--- config.mk ---
export PLATFORM = ihp-sg13g2
export DESIGN_NAME = regfile_wb_arbiter_flat
export DESIGN_NICKNAME = d
export VERILOG_FILES = /design/src/rtl/regfile_wb_arbiter_if.sv /design/src/rtl/regfile_wb_arbiter.sv /design/src/flat_wrapper.sv
export SDC_FILE = /design/constraint.sdc
export NUM_CORES = 1
export LEC_CHECK = 0
export BUFFER_PORTS_ARGS = -buffer_cell sg13g2_buf_4
export CORE_MARGIN = 20
export CORE_UTILIZATION = 45
export DETAILED_ROUTE_END_ITERATION = 12
export PLACE_DENSITY_LB_ADDON = 0.08
export SLEW_MARGIN = 20
export SYNTH_ARGS = -nofsm -noshare
export SYNTH_HDL_FRONTEND = slang
export SYNTH_SLANG_ARGS = --single-unit
--- constraint.sdc ---
create_clock -name clk -period 3.05 [get_ports clk]
set_clock_uncertainty 0.1 [all_clocks]
set_input_delay 0.305 -clock clk [delete_from_list [all_inputs] [get_ports clk]]
set_output_delay 0.305 -clock clk [all_outputs]
set_load 0.01 [all_outputs]
--- src/rtl/regfile_wb_arbiter_if.sv ---
// Write-back bus between the three result producers (ALU, MDU, MEM) and the
// register-file write ports.
//   slave  : arbiter side. It takes the stall, valid, dest and data signals,
//            and drives the readies and both register-file write ports.
//   master : producer/register-file side, with all directions reversed.
interface regfile_wb_arbiter_if #(
    parameter int unsigned DATA_W = 16,
    parameter int unsigned ADDR_W = 4
);
    logic              wb_stall;

    logic              alu_valid;
    logic [ADDR_W-1:0] alu_dest;
    logic [DATA_W-1:0] alu_data;
    logic              alu_ready;

    logic              mdu_valid;
    logic [ADDR_W-1:0] mdu_dest;
    logic [DATA_W-1:0] mdu_lo;
    logic [DATA_W-1:0] mdu_hi;
    logic              mdu_ready;

    logic              mem_valid;
    logic [ADDR_W-1:0] mem_dest;
    logic [DATA_W-1:0] mem_data;
    logic              mem_ready;

    logic [1:0]        registerWrite;
    logic [ADDR_W-1:0] regWriteLocal;
    logic [DATA_W-1:0] dataWrite;
    logic [DATA_W-1:0] r0Write;
    logic              err_r0_conflict;

    modport slave (
        input  wb_stall,
        input  alu_valid, alu_dest, alu_data,
        input  mdu_valid, mdu_dest, mdu_lo, mdu_hi,
        input  mem_valid, mem_dest, mem_data,
        output alu_ready, mdu_ready, mem_ready,
        output registerWrite, regWriteLocal, dataWrite, r0Write, err_r0_conflict
    );

    modport master (
        output wb_stall,
        output alu_valid, alu_dest, alu_data,
        output mdu_valid, mdu_dest, mdu_lo, mdu_hi,
        output mem_valid, mem_dest, mem_data,
        input  alu_ready, mdu_ready, mem_ready,
        input  registerWrite, regWriteLocal, dataWrite, r0Write, err_r0_conflict
    );
endinterface

--- src/rtl/regfile_wb_arbiter.sv ---
// Write-back scheduler for the 16x16 register file.
// Three producers share the general write port: ALU, MDU and MEM.
// The MDU high result always goes to the dedicated R0 port.
// Each accepted request produces exactly one registered write cycle, one
// clock after acceptance.
// Ports:
//   clk      : system clock, rising edge
//   reset_n  : asynchronous active-low reset
//   bus      : regfile_wb_arbiter_if.slave. It carries the stall input, the
//              three valid/ready request channels, the combinational readies,
//              and the registered outputs registerWrite, regWriteLocal,
//              dataWrite, r0Write and err_r0_conflict.
// Parameters:
//   RR_EN    : 1 selects round-robin arbitration; 0 selects fixed priority,
//              ALU > MDU > MEM.
module regfile_wb_arbiter #(
    parameter int unsigned DATA_W = 16,
    parameter int unsigned ADDR_W = 4,
    parameter int unsigned RR_EN  = 1
) (
    input  logic                  clk,
    input  logic                  reset_n,
    regfile_wb_arbiter_if.slave   bus
);

    localparam int unsigned NSRC = 3;
    localparam int unsigned WE_W = 2;

    typedef enum logic [1:0] {
        SRC_ALU = 2'd0,
        SRC_MDU = 2'd1,
        SRC_MEM = 2'd2
    } src_e;

    src_e              rr_ptr_q, rr_ptr_d;
    logic [NSRC-1:0]   req;
    logic [NSRC-1:0]   gnt;
    logic [WE_W-1:0]   we_q, we_d;
    logic [ADDR_W-1:0] idx_q, idx_d;
    logic [DATA_W-1:0] data_q, data_d;
    logic [DATA_W-1:0] r0_q, r0_d;
    logic              err_q, err_d;

    assign req = {bus.mem_valid, bus.mdu_valid, bus.alu_valid};

    // One-hot grant. It is forced to zero during reset and stall, so the
    // readies drop combinationally.
    always_comb begin
        gnt = '0;
        if (reset_n && !bus.wb_stall) begin
            if (RR_EN != 0) begin
                case (rr_ptr_q)
                    SRC_MDU: begin
                        if      (req[1]) gnt = 3'b010;
                        else if (req[2]) gnt = 3'b100;
                        else if (req[0]) gnt = 3'b001;
                    end
                    SRC_MEM: begin
                        if      (req[2]) gnt = 3'b100;
                        else if (req[0]) gnt = 3'b001;
                        else if (req[1]) gnt = 3'b010;
                    end
                    default: begin
                        if      (req[0]) gnt = 3'b001;
                        else if (req[1]) gnt = 3'b010;
                        else if (req[2]) gnt = 3'b100;
                    end
                endcase
            end else begin
                if      (req[0]) gnt = 3'b001;
                else if (req[1]) gnt = 3'b010;
                else if (req[2]) gnt = 3'b100;
            end
        end
    end

    // Next-state logic. The data and index registers hold their values when
    // there is no grant; only the write enables and the error flag fall back
    // to zero.
    always_comb begin
        rr_ptr_d = rr_ptr_q;
        we_d     = '0;
        idx_d    = idx_q;
        data_d   = data_q;
        r0_d     = r0_q;
        err_d    = 1'b0;
        if (gnt[0]) begin
            we_d     = 2'b01;
            idx_d    = bus.alu_dest;
            data_d   = bus.alu_data;
            rr_ptr_d = SRC_MDU;
        end else if (gnt[1]) begin
            r0_d     = bus.mdu_hi;
            rr_ptr_d = SRC_MEM;
            if (bus.mdu_dest != ADDR_W'(0)) begin
                we_d   = 2'b11;
                idx_d  = bus.mdu_dest;
                data_d = bus.mdu_lo;
            end else begin
                // If dest is R0, only the R0 port writes and the low result
                // is discarded.
                we_d  = 2'b10;
                err_d = 1'b1;
            end
        end else if (gnt[2]) begin
            we_d     = 2'b01;
            idx_d    = bus.mem_dest;
            data_d   = bus.mem_data;
            rr_ptr_d = SRC_ALU;
        end
        if (RR_EN == 0) begin
            rr_ptr_d = SRC_ALU;
        end
    end

    // State and output registers. Reset clears any pending write at once.
    always_ff @(posedge clk or negedge reset_n) begin
        if (!reset_n) begin
            rr_ptr_q <= SRC_ALU;
            we_q     <= '0;
            idx_q    <= '0;
            data_q   <= '0;
            r0_q     <= '0;
            err_q    <= 1'b0;
        end else begin
            rr_ptr_q <= rr_ptr_d;
            we_q     <= we_d;
            idx_q    <= idx_d;
            data_q   <= data_d;
            r0_q     <= r0_d;
            err_q    <= err_d;
        end
    end

    assign bus.alu_ready       = gnt[0];
    assign bus.mdu_ready       = gnt[1];
    assign bus.mem_ready       = gnt[2];
    assign bus.registerWrite   = we_q;
    assign bus.regWriteLocal   = idx_q;
    assign bus.dataWrite       = data_q;
    assign bus.r0Write         = r0_q;
    assign bus.err_r0_conflict = err_q;

endmodule

--- src/flat_wrapper.sv ---
// flat-port wrapper written by rule: the top's interface ports become plain ports
module regfile_wb_arbiter_flat 
#(
    parameter int unsigned DATA_W = 16,
    parameter int unsigned ADDR_W = 4,
    parameter int unsigned RR_EN  = 1
)
  (clk, reset_n, bus_wb_stall, bus_alu_valid, bus_alu_dest, bus_alu_data, bus_mdu_valid, bus_mdu_dest, bus_mdu_lo, bus_mdu_hi, bus_mem_valid, bus_mem_dest, bus_mem_data, bus_alu_ready, bus_mdu_ready, bus_mem_ready, bus_registerWrite, bus_regWriteLocal, bus_dataWrite, bus_r0Write, bus_err_r0_conflict);
  regfile_wb_arbiter_if #(.DATA_W(DATA_W), .ADDR_W(ADDR_W)) bus_i ();
  input  logic clk;
  input  logic reset_n;
  input wire logic [$bits(bus_i.wb_stall)-1:0] bus_wb_stall;
  input wire logic [$bits(bus_i.alu_valid)-1:0] bus_alu_valid;
  input wire logic [$bits(bus_i.alu_dest)-1:0] bus_alu_dest;
  input wire logic [$bits(bus_i.alu_data)-1:0] bus_alu_data;
  input wire logic [$bits(bus_i.mdu_valid)-1:0] bus_mdu_valid;
  input wire logic [$bits(bus_i.mdu_dest)-1:0] bus_mdu_dest;
  input wire logic [$bits(bus_i.mdu_lo)-1:0] bus_mdu_lo;
  input wire logic [$bits(bus_i.mdu_hi)-1:0] bus_mdu_hi;
  input wire logic [$bits(bus_i.mem_valid)-1:0] bus_mem_valid;
  input wire logic [$bits(bus_i.mem_dest)-1:0] bus_mem_dest;
  input wire logic [$bits(bus_i.mem_data)-1:0] bus_mem_data;
  output wire logic [$bits(bus_i.alu_ready)-1:0] bus_alu_ready;
  output wire logic [$bits(bus_i.mdu_ready)-1:0] bus_mdu_ready;
  output wire logic [$bits(bus_i.mem_ready)-1:0] bus_mem_ready;
  output wire logic [$bits(bus_i.registerWrite)-1:0] bus_registerWrite;
  output wire logic [$bits(bus_i.regWriteLocal)-1:0] bus_regWriteLocal;
  output wire logic [$bits(bus_i.dataWrite)-1:0] bus_dataWrite;
  output wire logic [$bits(bus_i.r0Write)-1:0] bus_r0Write;
  output wire logic [$bits(bus_i.err_r0_conflict)-1:0] bus_err_r0_conflict;
  assign bus_i.wb_stall = bus_wb_stall;
  assign bus_i.alu_valid = bus_alu_valid;
  assign bus_i.alu_dest = bus_alu_dest;
  assign bus_i.alu_data = bus_alu_data;
  assign bus_i.mdu_valid = bus_mdu_valid;
  assign bus_i.mdu_dest = bus_mdu_dest;
  assign bus_i.mdu_lo = bus_mdu_lo;
  assign bus_i.mdu_hi = bus_mdu_hi;
  assign bus_i.mem_valid = bus_mem_valid;
  assign bus_i.mem_dest = bus_mem_dest;
  assign bus_i.mem_data = bus_mem_data;
  assign bus_alu_ready = bus_i.alu_ready;
  assign bus_mdu_ready = bus_i.mdu_ready;
  assign bus_mem_ready = bus_i.mem_ready;
  assign bus_registerWrite = bus_i.registerWrite;
  assign bus_regWriteLocal = bus_i.regWriteLocal;
  assign bus_dataWrite = bus_i.dataWrite;
  assign bus_r0Write = bus_i.r0Write;
  assign bus_err_r0_conflict = bus_i.err_r0_conflict;
  regfile_wb_arbiter #(.DATA_W(DATA_W), .ADDR_W(ADDR_W), .RR_EN(RR_EN)) u_core (.clk(clk), .reset_n(reset_n), .bus(bus_i));
endmodule
--- ihp-sg13g2_excerpts/config.mk ---
# Excerpt of ihp-sg13g2/config.mk
# The design's config.mk overrides what is set with ?=.
export DONT_USE_CELLS += \
sg13g2_lgcp_1 \
sg13g2_sighold \
sg13g2_slgcp_1 \
sg13g2_dfrbp_2
export IO_PLACER_V ?= Metal2
export IO_PLACER_H ?= Metal3
export CORE_MARGIN ?= 17.5
export PLACE_DENSITY ?= 0.65
export MIN_ROUTING_LAYER    ?= Metal2
export MAX_ROUTING_LAYER    ?= Metal5
--- ihp-sg13g2_excerpts/tech.lef ---
# Excerpt of ihp-sg13g2/lef/sg13g2_tech.lef
LAYER Metal2
  TYPE ROUTING ;
  DIRECTION VERTICAL ;
  PITCH 0.48 ;
  WIDTH 0.20 ;
END Metal2
LAYER Metal3
  TYPE ROUTING ;
  DIRECTION HORIZONTAL ;
  PITCH 0.42 ;
  WIDTH 0.20 ;
END Metal3
LAYER Metal4
  TYPE ROUTING ;
  DIRECTION VERTICAL ;
  PITCH 0.48 ;
  WIDTH 0.20 ;
END Metal4
LAYER Metal5
  TYPE ROUTING ;
  DIRECTION HORIZONTAL ;
  PITCH 0.42 ;
  WIDTH 0.20 ;
END Metal5
# Excerpt of ihp-sg13g2/lef/sg13g2_stdcell.lef
SITE CoreSite
  CLASS CORE ;
  SIZE 0.48 BY 3.78 ;
END CoreSite
--- ihp-sg13g2_excerpts/setRC.tcl ---
# Excerpt of ihp-sg13g2/setRC.tcl
# kohm/um and pF/um, for estimates until the routed wires are extracted.
set_layer_rc -layer Metal2 -resistance 2.53519E-03 -capacitance 1.69121E-04
set_layer_rc -layer Metal3 -resistance 1.54329E-03 -capacitance 1.82832E-04
set_layer_rc -layer Metal4 -resistance 6.31424E-04 -capacitance 1.66454E-04
set_layer_rc -layer Metal5 -resistance 6.84051E-04 -capacitance 8.57431E-05
set_wire_rc -signal -resistance 2.07259E-03 -capacitance 1.73072E-04
set_wire_rc -clock -resistance 2.48603E-03 -capacitance 1.44812E-04
--- ihp-sg13g2_excerpts/cells.lib ---
/* Parts of the Liberty data used for synthesis and timing (excerpt, values as in the source).
   Cells: for some kinds of gate, the type with the most total area after synthesis. It also covers
   part of the worst setup path after synthesis. Delay tables are given for some arcs of that path.
   Further tables are examples, with their first few index points only. Everything else is left out.
   */
/* ihp-sg13g2/lib/sg13g2_stdcell_typ_1p20V_25C.lib */
library (sg13g2_stdcell_typ_1p20V_25C) {
  delay_model : table_lookup;
  capacitive_load_unit (1,pf);
  leakage_power_unit : "1pW";
  time_unit : "1ns";
  voltage_unit : "1V";
  input_threshold_pct_fall : 50;
  input_threshold_pct_rise : 50;
  nom_temperature : 25;
  nom_voltage : 1.2;
  output_threshold_pct_fall : 50;
  output_threshold_pct_rise : 50;
  slew_lower_threshold_pct_fall : 20;
  slew_lower_threshold_pct_rise : 20;
  slew_upper_threshold_pct_fall : 80;
  slew_upper_threshold_pct_rise : 80;
  operating_conditions (sg13g2_stdcell_typ_1p20V_25C) {
    process : 1;
    temperature : 25;
    voltage : 1.2;
  }
  power_lut_template (POWER_7x7ds1) {
    variable_1 : input_transition_time;
    variable_2 : total_output_net_capacitance;
  }
  lu_table_template (TIMING_DELAY_7x7ds1) {
    variable_1 : input_net_transition;
    variable_2 : total_output_net_capacitance;
  }
  power_lut_template (passive_POWER_7x1ds1) {
    variable_1 : input_transition_time;
  }
  cell (sg13g2_a221oi_1) {
    area : 14.5152;
    cell_leakage_power : 157.856;
    pin (Y) {
      direction : "output";
      function : "!((A1*A2)+(B1*B2)+C1)";
    }
    pin (A1) {
      direction : "input";
      capacitance : 0.00296655;
    }
    pin (A2) {
      direction : "input";
      capacitance : 0.00300247;
    }
    pin (B1) {
      direction : "input";
      capacitance : 0.00292453;
    }
    pin (B2) {
      direction : "input";
      capacitance : 0.00302059;
    }
    pin (C1) {
      direction : "input";
      capacitance : 0.0028559;
    }
  }
  cell (sg13g2_buf_2) {
    area : 9.072;
    pin (X) {
      direction : "output";
      function : "A";
      timing () {
        related_pin : "A";
        timing_sense : positive_unate;
        timing_type : combinational;
        cell_fall (TIMING_DELAY_7x7ds1) {
          index_1 ("0.0186, 0.0966, 0.174, 0.3294, 0.6408, 1.263, 2.5074");
          index_2 ("0.001, 0.0468, 0.078, 0.1296, 0.216, 0.36, 0.6");
          values ( \
            "0.0610477, 0.122568, 0.157706, 0.215185, 0.311077, 0.470558, 0.736255", \
            "0.0973287, 0.160149, 0.195372, 0.252816, 0.348678, 0.508213, 0.773823", \
            "0.121182, 0.185907, 0.221283, 0.278717, 0.374545, 0.533945, 0.799671", \
            "0.154834, 0.224317, 0.259635, 0.317004, 0.4127, 0.572011, 0.837483", \
            "0.200369, 0.278554, 0.314848, 0.371552, 0.466412, 0.625818, 0.890958", \
            "0.25536, 0.348347, 0.386094, 0.442896, 0.537948, 0.696205, 0.961124", \
            "0.323575, 0.436744, 0.478766, 0.539276, 0.635419, 0.794093, 1.05872" \
          );
        }
      }
    }
    pin (A) {
      direction : "input";
      capacitance : 0.00261926;
    }
  }
  cell (sg13g2_dfrbpq_1) {
    area : 48.9888;
    cell_leakage_power : 510.516;
    pin (Q) {
      direction : "output";
      function : "IQ";
    }
    pin (CLK) {
      direction : "input";
      capacitance : 0.00276968;
      internal_power () {
        rise_power (passive_POWER_7x1ds1) {
          index_1 ("0.0186, 0.0966, 0.174");
          values ( \
            "0.0110468, 0.0106605, 0.0106869" \
          );
        }
      }
    }
    pin (D) {
      direction : "input";
      capacitance : 0.00141962;
    }
    pin (RESET_B) {
      direction : "input";
      capacitance : 0.00508666;
    }
    ff (IQ,IQN) {
      clear : "RESET_B'";
      clocked_on : "CLK";
      next_state : "D";
    }
  }
  cell (sg13g2_mux2_1) {
    area : 18.144;
    cell_leakage_power : 246.339;
    pin (X) {
      direction : "output";
      function : "(!S*A0)+(S*A1)";
      internal_power () {
        related_pin : "S";
        rise_power (POWER_7x7ds1) {
          index_1 ("0.0186, 0.0966");
          index_2 ("0.001, 0.0234, 0.039");
          values ( \
            "0.00907677, 0.00945737, 0.00948487", \
            "0.00898543, 0.00934673, 0.00940513" \
          );
        }
      }
    }
    pin (A0) {
      direction : "input";
      capacitance : 0.00278055;
    }
    pin (A1) {
      direction : "input";
      capacitance : 0.00288461;
    }
    pin (S) {
      direction : "input";
      capacitance : 0.00505031;
    }
  }
  cell (sg13g2_nand2b_1) {
    area : 9.072;
    pin (Y) {
      direction : "output";
      function : "!(!A_N*B)";
      timing () {
        related_pin : "A_N";
        timing_sense : positive_unate;
        timing_type : combinational;
        cell_fall (TIMING_DELAY_7x7ds1) {
          index_1 ("0.0186, 0.0966, 0.174, 0.3294, 0.6408, 1.263, 2.5074");
          index_2 ("0.001, 0.0234, 0.039, 0.0648, 0.108, 0.18, 0.3");
          values ( \
            "0.0626503, 0.158686, 0.222765, 0.32854, 0.505194, 0.799829, 1.29049", \
            "0.0948581, 0.191487, 0.25572, 0.361616, 0.538731, 0.83314, 1.32399", \
            "0.11484, 0.211766, 0.276001, 0.381948, 0.558875, 0.853438, 1.34449", \
            "0.142651, 0.240671, 0.305152, 0.411212, 0.588038, 0.882696, 1.37386", \
            "0.179495, 0.280579, 0.34457, 0.450354, 0.627321, 0.922105, 1.41301", \
            "0.224471, 0.333789, 0.397423, 0.502937, 0.67897, 0.973889, 1.46451", \
            "0.27708, 0.403655, 0.467955, 0.573956, 0.750569, 1.04411, 1.53455" \
          );
        }
      }
    }
    pin (A_N) {
      direction : "input";
      capacitance : 0.00224218;
    }
    pin (B) {
      direction : "input";
      capacitance : 0.00302537;
    }
  }
  cell (sg13g2_nor3_2) {
    area : 16.3296;
    pin (Y) {
      direction : "output";
      function : "!(A+B+C)";
      timing () {
        related_pin : "B";
        timing_sense : negative_unate;
        timing_type : combinational;
        cell_rise (TIMING_DELAY_7x7ds1) {
          index_1 ("0.0186, 0.0966, 0.174, 0.3294, 0.6408, 1.263, 2.5074");
          index_2 ("0.001, 0.0468, 0.078, 0.1296, 0.216, 0.36, 0.6");
          values ( \
            "0.0646975, 0.269395, 0.406645, 0.633352, 1.01275, 1.64505, 2.69874", \
            "0.0892436, 0.298488, 0.43628, 0.663492, 1.04352, 1.67575, 2.72967", \
            "0.103805, 0.324675, 0.46273, 0.689967, 1.07028, 1.70316, 2.75697", \
            "0.121817, 0.374676, 0.516109, 0.744561, 1.12484, 1.75806, 2.81241", \
            "0.144463, 0.459076, 0.61494, 0.853322, 1.23753, 1.87139, 2.92623", \
            "0.178861, 0.584793, 0.771326, 1.04058, 1.44919, 2.09473, 3.1501", \
            "0.233236, 0.762208, 1.00207, 1.33103, 1.8054, 2.50736, 3.5984" \
          );
        }
      }
    }
    pin (A) {
      direction : "input";
      capacitance : 0.00575969;
    }
    pin (B) {
      direction : "input";
      capacitance : 0.0057518;
    }
    pin (C) {
      direction : "input";
      capacitance : 0.00557185;
    }
  }
}
* The excerpt's cells in the synthesized netlist
** Cells by type
- dfrbpq_1 :: number 41, total area 2008.5 um^2
- mux2_1 :: number 36, total area 653.2 um^2
- a221oi_1 :: number 20, total area 290.3 um^2
- buf_2 :: number 6, total area 54.4 um^2
- nand2b_1 :: number 3, total area 27.2 um^2
- nor3_2 :: number 1, total area 16.3 um^2
- other types (21) :: number 110, total area 1025.0 um^2
- total :: number 217, total area 4075.0 um^2

* Slew, load and delay along the worst setup path after synthesis
No wires, ideal clock.
** Launch
- Kind :: in2out
- Arrival at the input port :: 0.3050 ns
** Arcs
- nand2b_1 :: timing arc A_N to Y, edge in and out fall to fall, slew at the input 0.0000 ns, load capacitance 0.0026 pF, arc delay 0.0617 ns
- buf_2 :: timing arc A to X, edge in and out fall to fall, slew at the input 0.0306 ns, load capacitance 0.0330 pF, arc delay 0.1097 ns
- nor3_2 :: timing arc B to Y, edge in and out fall to rise, slew at the input 0.0622 ns, load capacitance 0.0444 pF, arc delay 0.2747 ns
- buf_8 :: timing arc A to X, edge in and out rise to rise, slew at the input 0.3078 ns, load capacitance 0.0573 pF, arc delay 0.1730 ns
** End of the path
- Arrival time :: 0.9241 ns
- Data required time :: 2.6450 ns
- Slack :: 1.7209 ns

==> results.toml <==
[floorplan]
start_util_pct = 47.5
taps = 0
io_pins = 124
fp-row-count = 24
die_x_um = 135
fp.dieArea_sq_um = 18300
coreArea_sq_um = 8580
die_h_um = 135

[min_path]
hold_end = "u_core.bus.r0Write[13]$_DFFE_PN0P_"
hp-class = "primary input to flip-flop"
hold_path_depth = 2
hold_start = "bus_mdu_hi[13]"

[layout]
final_nets = 442
post-route-util_pct = 70.2
multiInputGateArea_sq_um = 1720
diodes = 0
drive_gt1_share_pct = 37.3
regArea_sq_um = 2010
instances_no_fill = 365
area_growth_syn_to_layout_pct = 47.7
fillers = 405

[worst_setup_path]
critPathMaxFanout = 8
critical_path_required_ns = 2.64
end_kind = "output port"
reg2regPathDepth = 7
critPathKind = "flip-flop to output port"
rrSetupSlack_ns = 1.45
cp.arrival_ns = 1.32
rr_endpoint = "u_core.bus.dataWrite[0]$_DFFE_PN0P_"
critPathLaunchType = "flip-flop"
r2r_start = "u_core.rr_ptr_q[1]$_DFFE_PN0P_"

[clock_tree]
cts_tree = "built"
cts_buffers = 9
cts_sinks = 41
clockBufferDepth = 2
holdBufCountCts = 0
post-cts-setup-buffer-count = 0
clkLatencyLatePin_ns = 0.22
cts_resized = 0
clkTransAtPathRegs_ns = 0.04
h-tree-depth = 3
cts_root_buffer = "buf_4"

[timing]
clock.fmax_mhz = 578
layout_setup_ws_ns = 1.32
setup_viol = 0
post-route-min-period_ns = 1.73
fin_crit_sh_pct = 56.7
drv_fanout = 0
max-slew-margin-rel_pct = 87.6
finalMaxSlewViolations = 0
hold_violations = 0
worstMarginPinSlew_ns = 0.310
timing.setup.tns_ns = 0
rsz0062_at_grt = "no"

[detailed_routing]
drt_pass1_iterations = 4
vias_per_cell = 5.76
metal2_length_um = 5820
wl_metal3_um = 4520
vias = 2101
routedWlPerCell_um = 28.9
finalWirelength_um = 10600
drt_iter0_markers = 156
wl_metal4_um = 211
antenna_left = 0
drc_errors = 0

[grt]
grt_pass1_vias = 2146
grt_overflow = 0
antenna_found_initial = 0
grt_pass1_wl_um = 15300
grt_start_max_net_pins = 9
gr-usage-all-layers_pct = 7.93

[pwr]
ir_drop_uv = 2980
power_leakage_uw = 0.212
p_total_uw = 2140
cellPowerDensity_nw_per_um2 = 355

[yosys]
synth_comb_area_leader = "multiplexers"
synthDistinctLibCells = 27
synth-seq-cells = 41
synthMuxAreaShare_pct = 16.0
synth_seq_area_share_pct = 49.3
syn_nets = 299
syn_area_sq_um = 4080
yosysWarnings = 1
synthXorXnorAreaFrac_pct = 0
synthSimpleGateAreaFrac_pct = 15.5
synth_compound_area_share_pct = 10.7
avgSynthCellArea_sq_um = 18.8
syn_inst = 217

[placement]
hpwl_um = 9030
port_buffers = 123
gp_congestion = 0.529
dp_slack_ns = 1.30
dp_cells = 349

[status]
outcome = "complete, no violations"

[run]
maxCapViolations = 0
[stage by stage]
stage | hold WS [ns] | cell area, sq um
floorplan | 0.225 | 4080
global placement | 0.211 | 5850
detailed placement | 0.213 | 5850
CTS | 0.162 | 6020
global route | 0.147 | 6020
finish | 0.171 | 6020
[synthesized netlist by cell type (all sizes together)]
master,number,share of area (%)
a21o,3,0.94
or4,1,0.36
inv,24,3.2
nor2b,22,4.9
nand2b,3,0.67
or3,1,0.31
nor3,3,0.85
nand3b,1,0.31
and3,1,0.31
o21ai,3,0.67
nand2,3,0.53
nand3,1,0.22
mux2,36,16
and2,1,0.22
or2,2,0.45
a22oi,3,0.80
dfrbpq,41,49
nor2,4,0.80
a21oi,4,1.2
nor4,21,5.6
a221oi,20,7.1
buf,19,5.3
[worst max-delay path, cell delays in order (launching register included)]
cell      delay [ns]
dfrbpq_1        0.21
buf_1           0.15
and2_1          0.11
nor2b_1         0.08
a21oi_1         0.26
and3_1          0.19
buf_4           0.09
[cells in the final DEF (no fill, tap or decap), drive strengths merged]
cell type	n
or3	1
nor3	3
nor2	4
inv	31
o21ai	3
nand3b	1
nand3	1
dfrbpq	41
and3	1
a21o	3
or4	1
nand2b	3
nor4	21
and2	1
a22oi	3
or2	2
nand2	3
a21oi	4
mux2	36
nor2b	22
a221oi	20
buf	160
[kinds of logic after synthesis]
kind of cell / count (synthesis)
AND/OR/NAND/NOR: 64
AO/OA/AOI/OAI: 33
flip-flops: 41
multiplexers: 36
buffers and inverters: 43
[how the worst max path moves through the flow]
stage | from | endpoint | slack, ns
final | u_core.rr_ptr_q[1]$_DFFE_PN0P_ | bus_alu_ready | 1.32
after detailed placement | bus_alu_valid | u_core.bus.dataWrite[12]$_DFFE_PN0P_ | 1.30
after floorplan | bus_wb_stall | bus_mdu_ready | 1.72
after global routing | u_core.rr_ptr_q[1]$_DFFE_PN0P_ | bus_alu_ready | 1.22
after CTS | u_core.rr_ptr_q[1]$_DFFE_PN0P_ | bus_alu_ready | 1.31
after global placement | bus_alu_valid | u_core.bus.dataWrite[8]$_DFFE_PN0P_ | 1.33
[sequential cells by signal, indices dropped and copies added (netlist names)]
register,flops
u_core.bus.regWriteLocal,4
u_core.bus.r0Write,16
u_core.rr_ptr_q,2
u_core.bus.registerWrite,2
u_core.bus.err_r0_conflict,1
u_core.bus.dataWrite,16
[report_power, final]
part | internal [uW] | switching (uW)
Clock | 115 | 120
Sequential | 1060 | 91.7
Combinational | 451 | 299
Total | 1630 | 511
[routing by layer]
layer / share of wire (%) / up-vias / GRT usage [%]
Metal5: 0 / - / 0
Metal4: 2.0 / 0 / 0.0787
Metal1: - / 1112 / -
Metal3: 43 / 51 / 11.8
Metal2: 55 / 938 / 21.0
[final cells by class]
type / instances / share of cell area [%]
multi-input cells: 133 / 28.6
clock inverters: 7 / 0.633
clock buffers: 9 / 2.17
inverters: 24 / 2.17
flip-flops and latches: 41 / 33.4
repair buffers: 151 / 33.0
No activity file was read; power rests on OpenSTA's default activity.
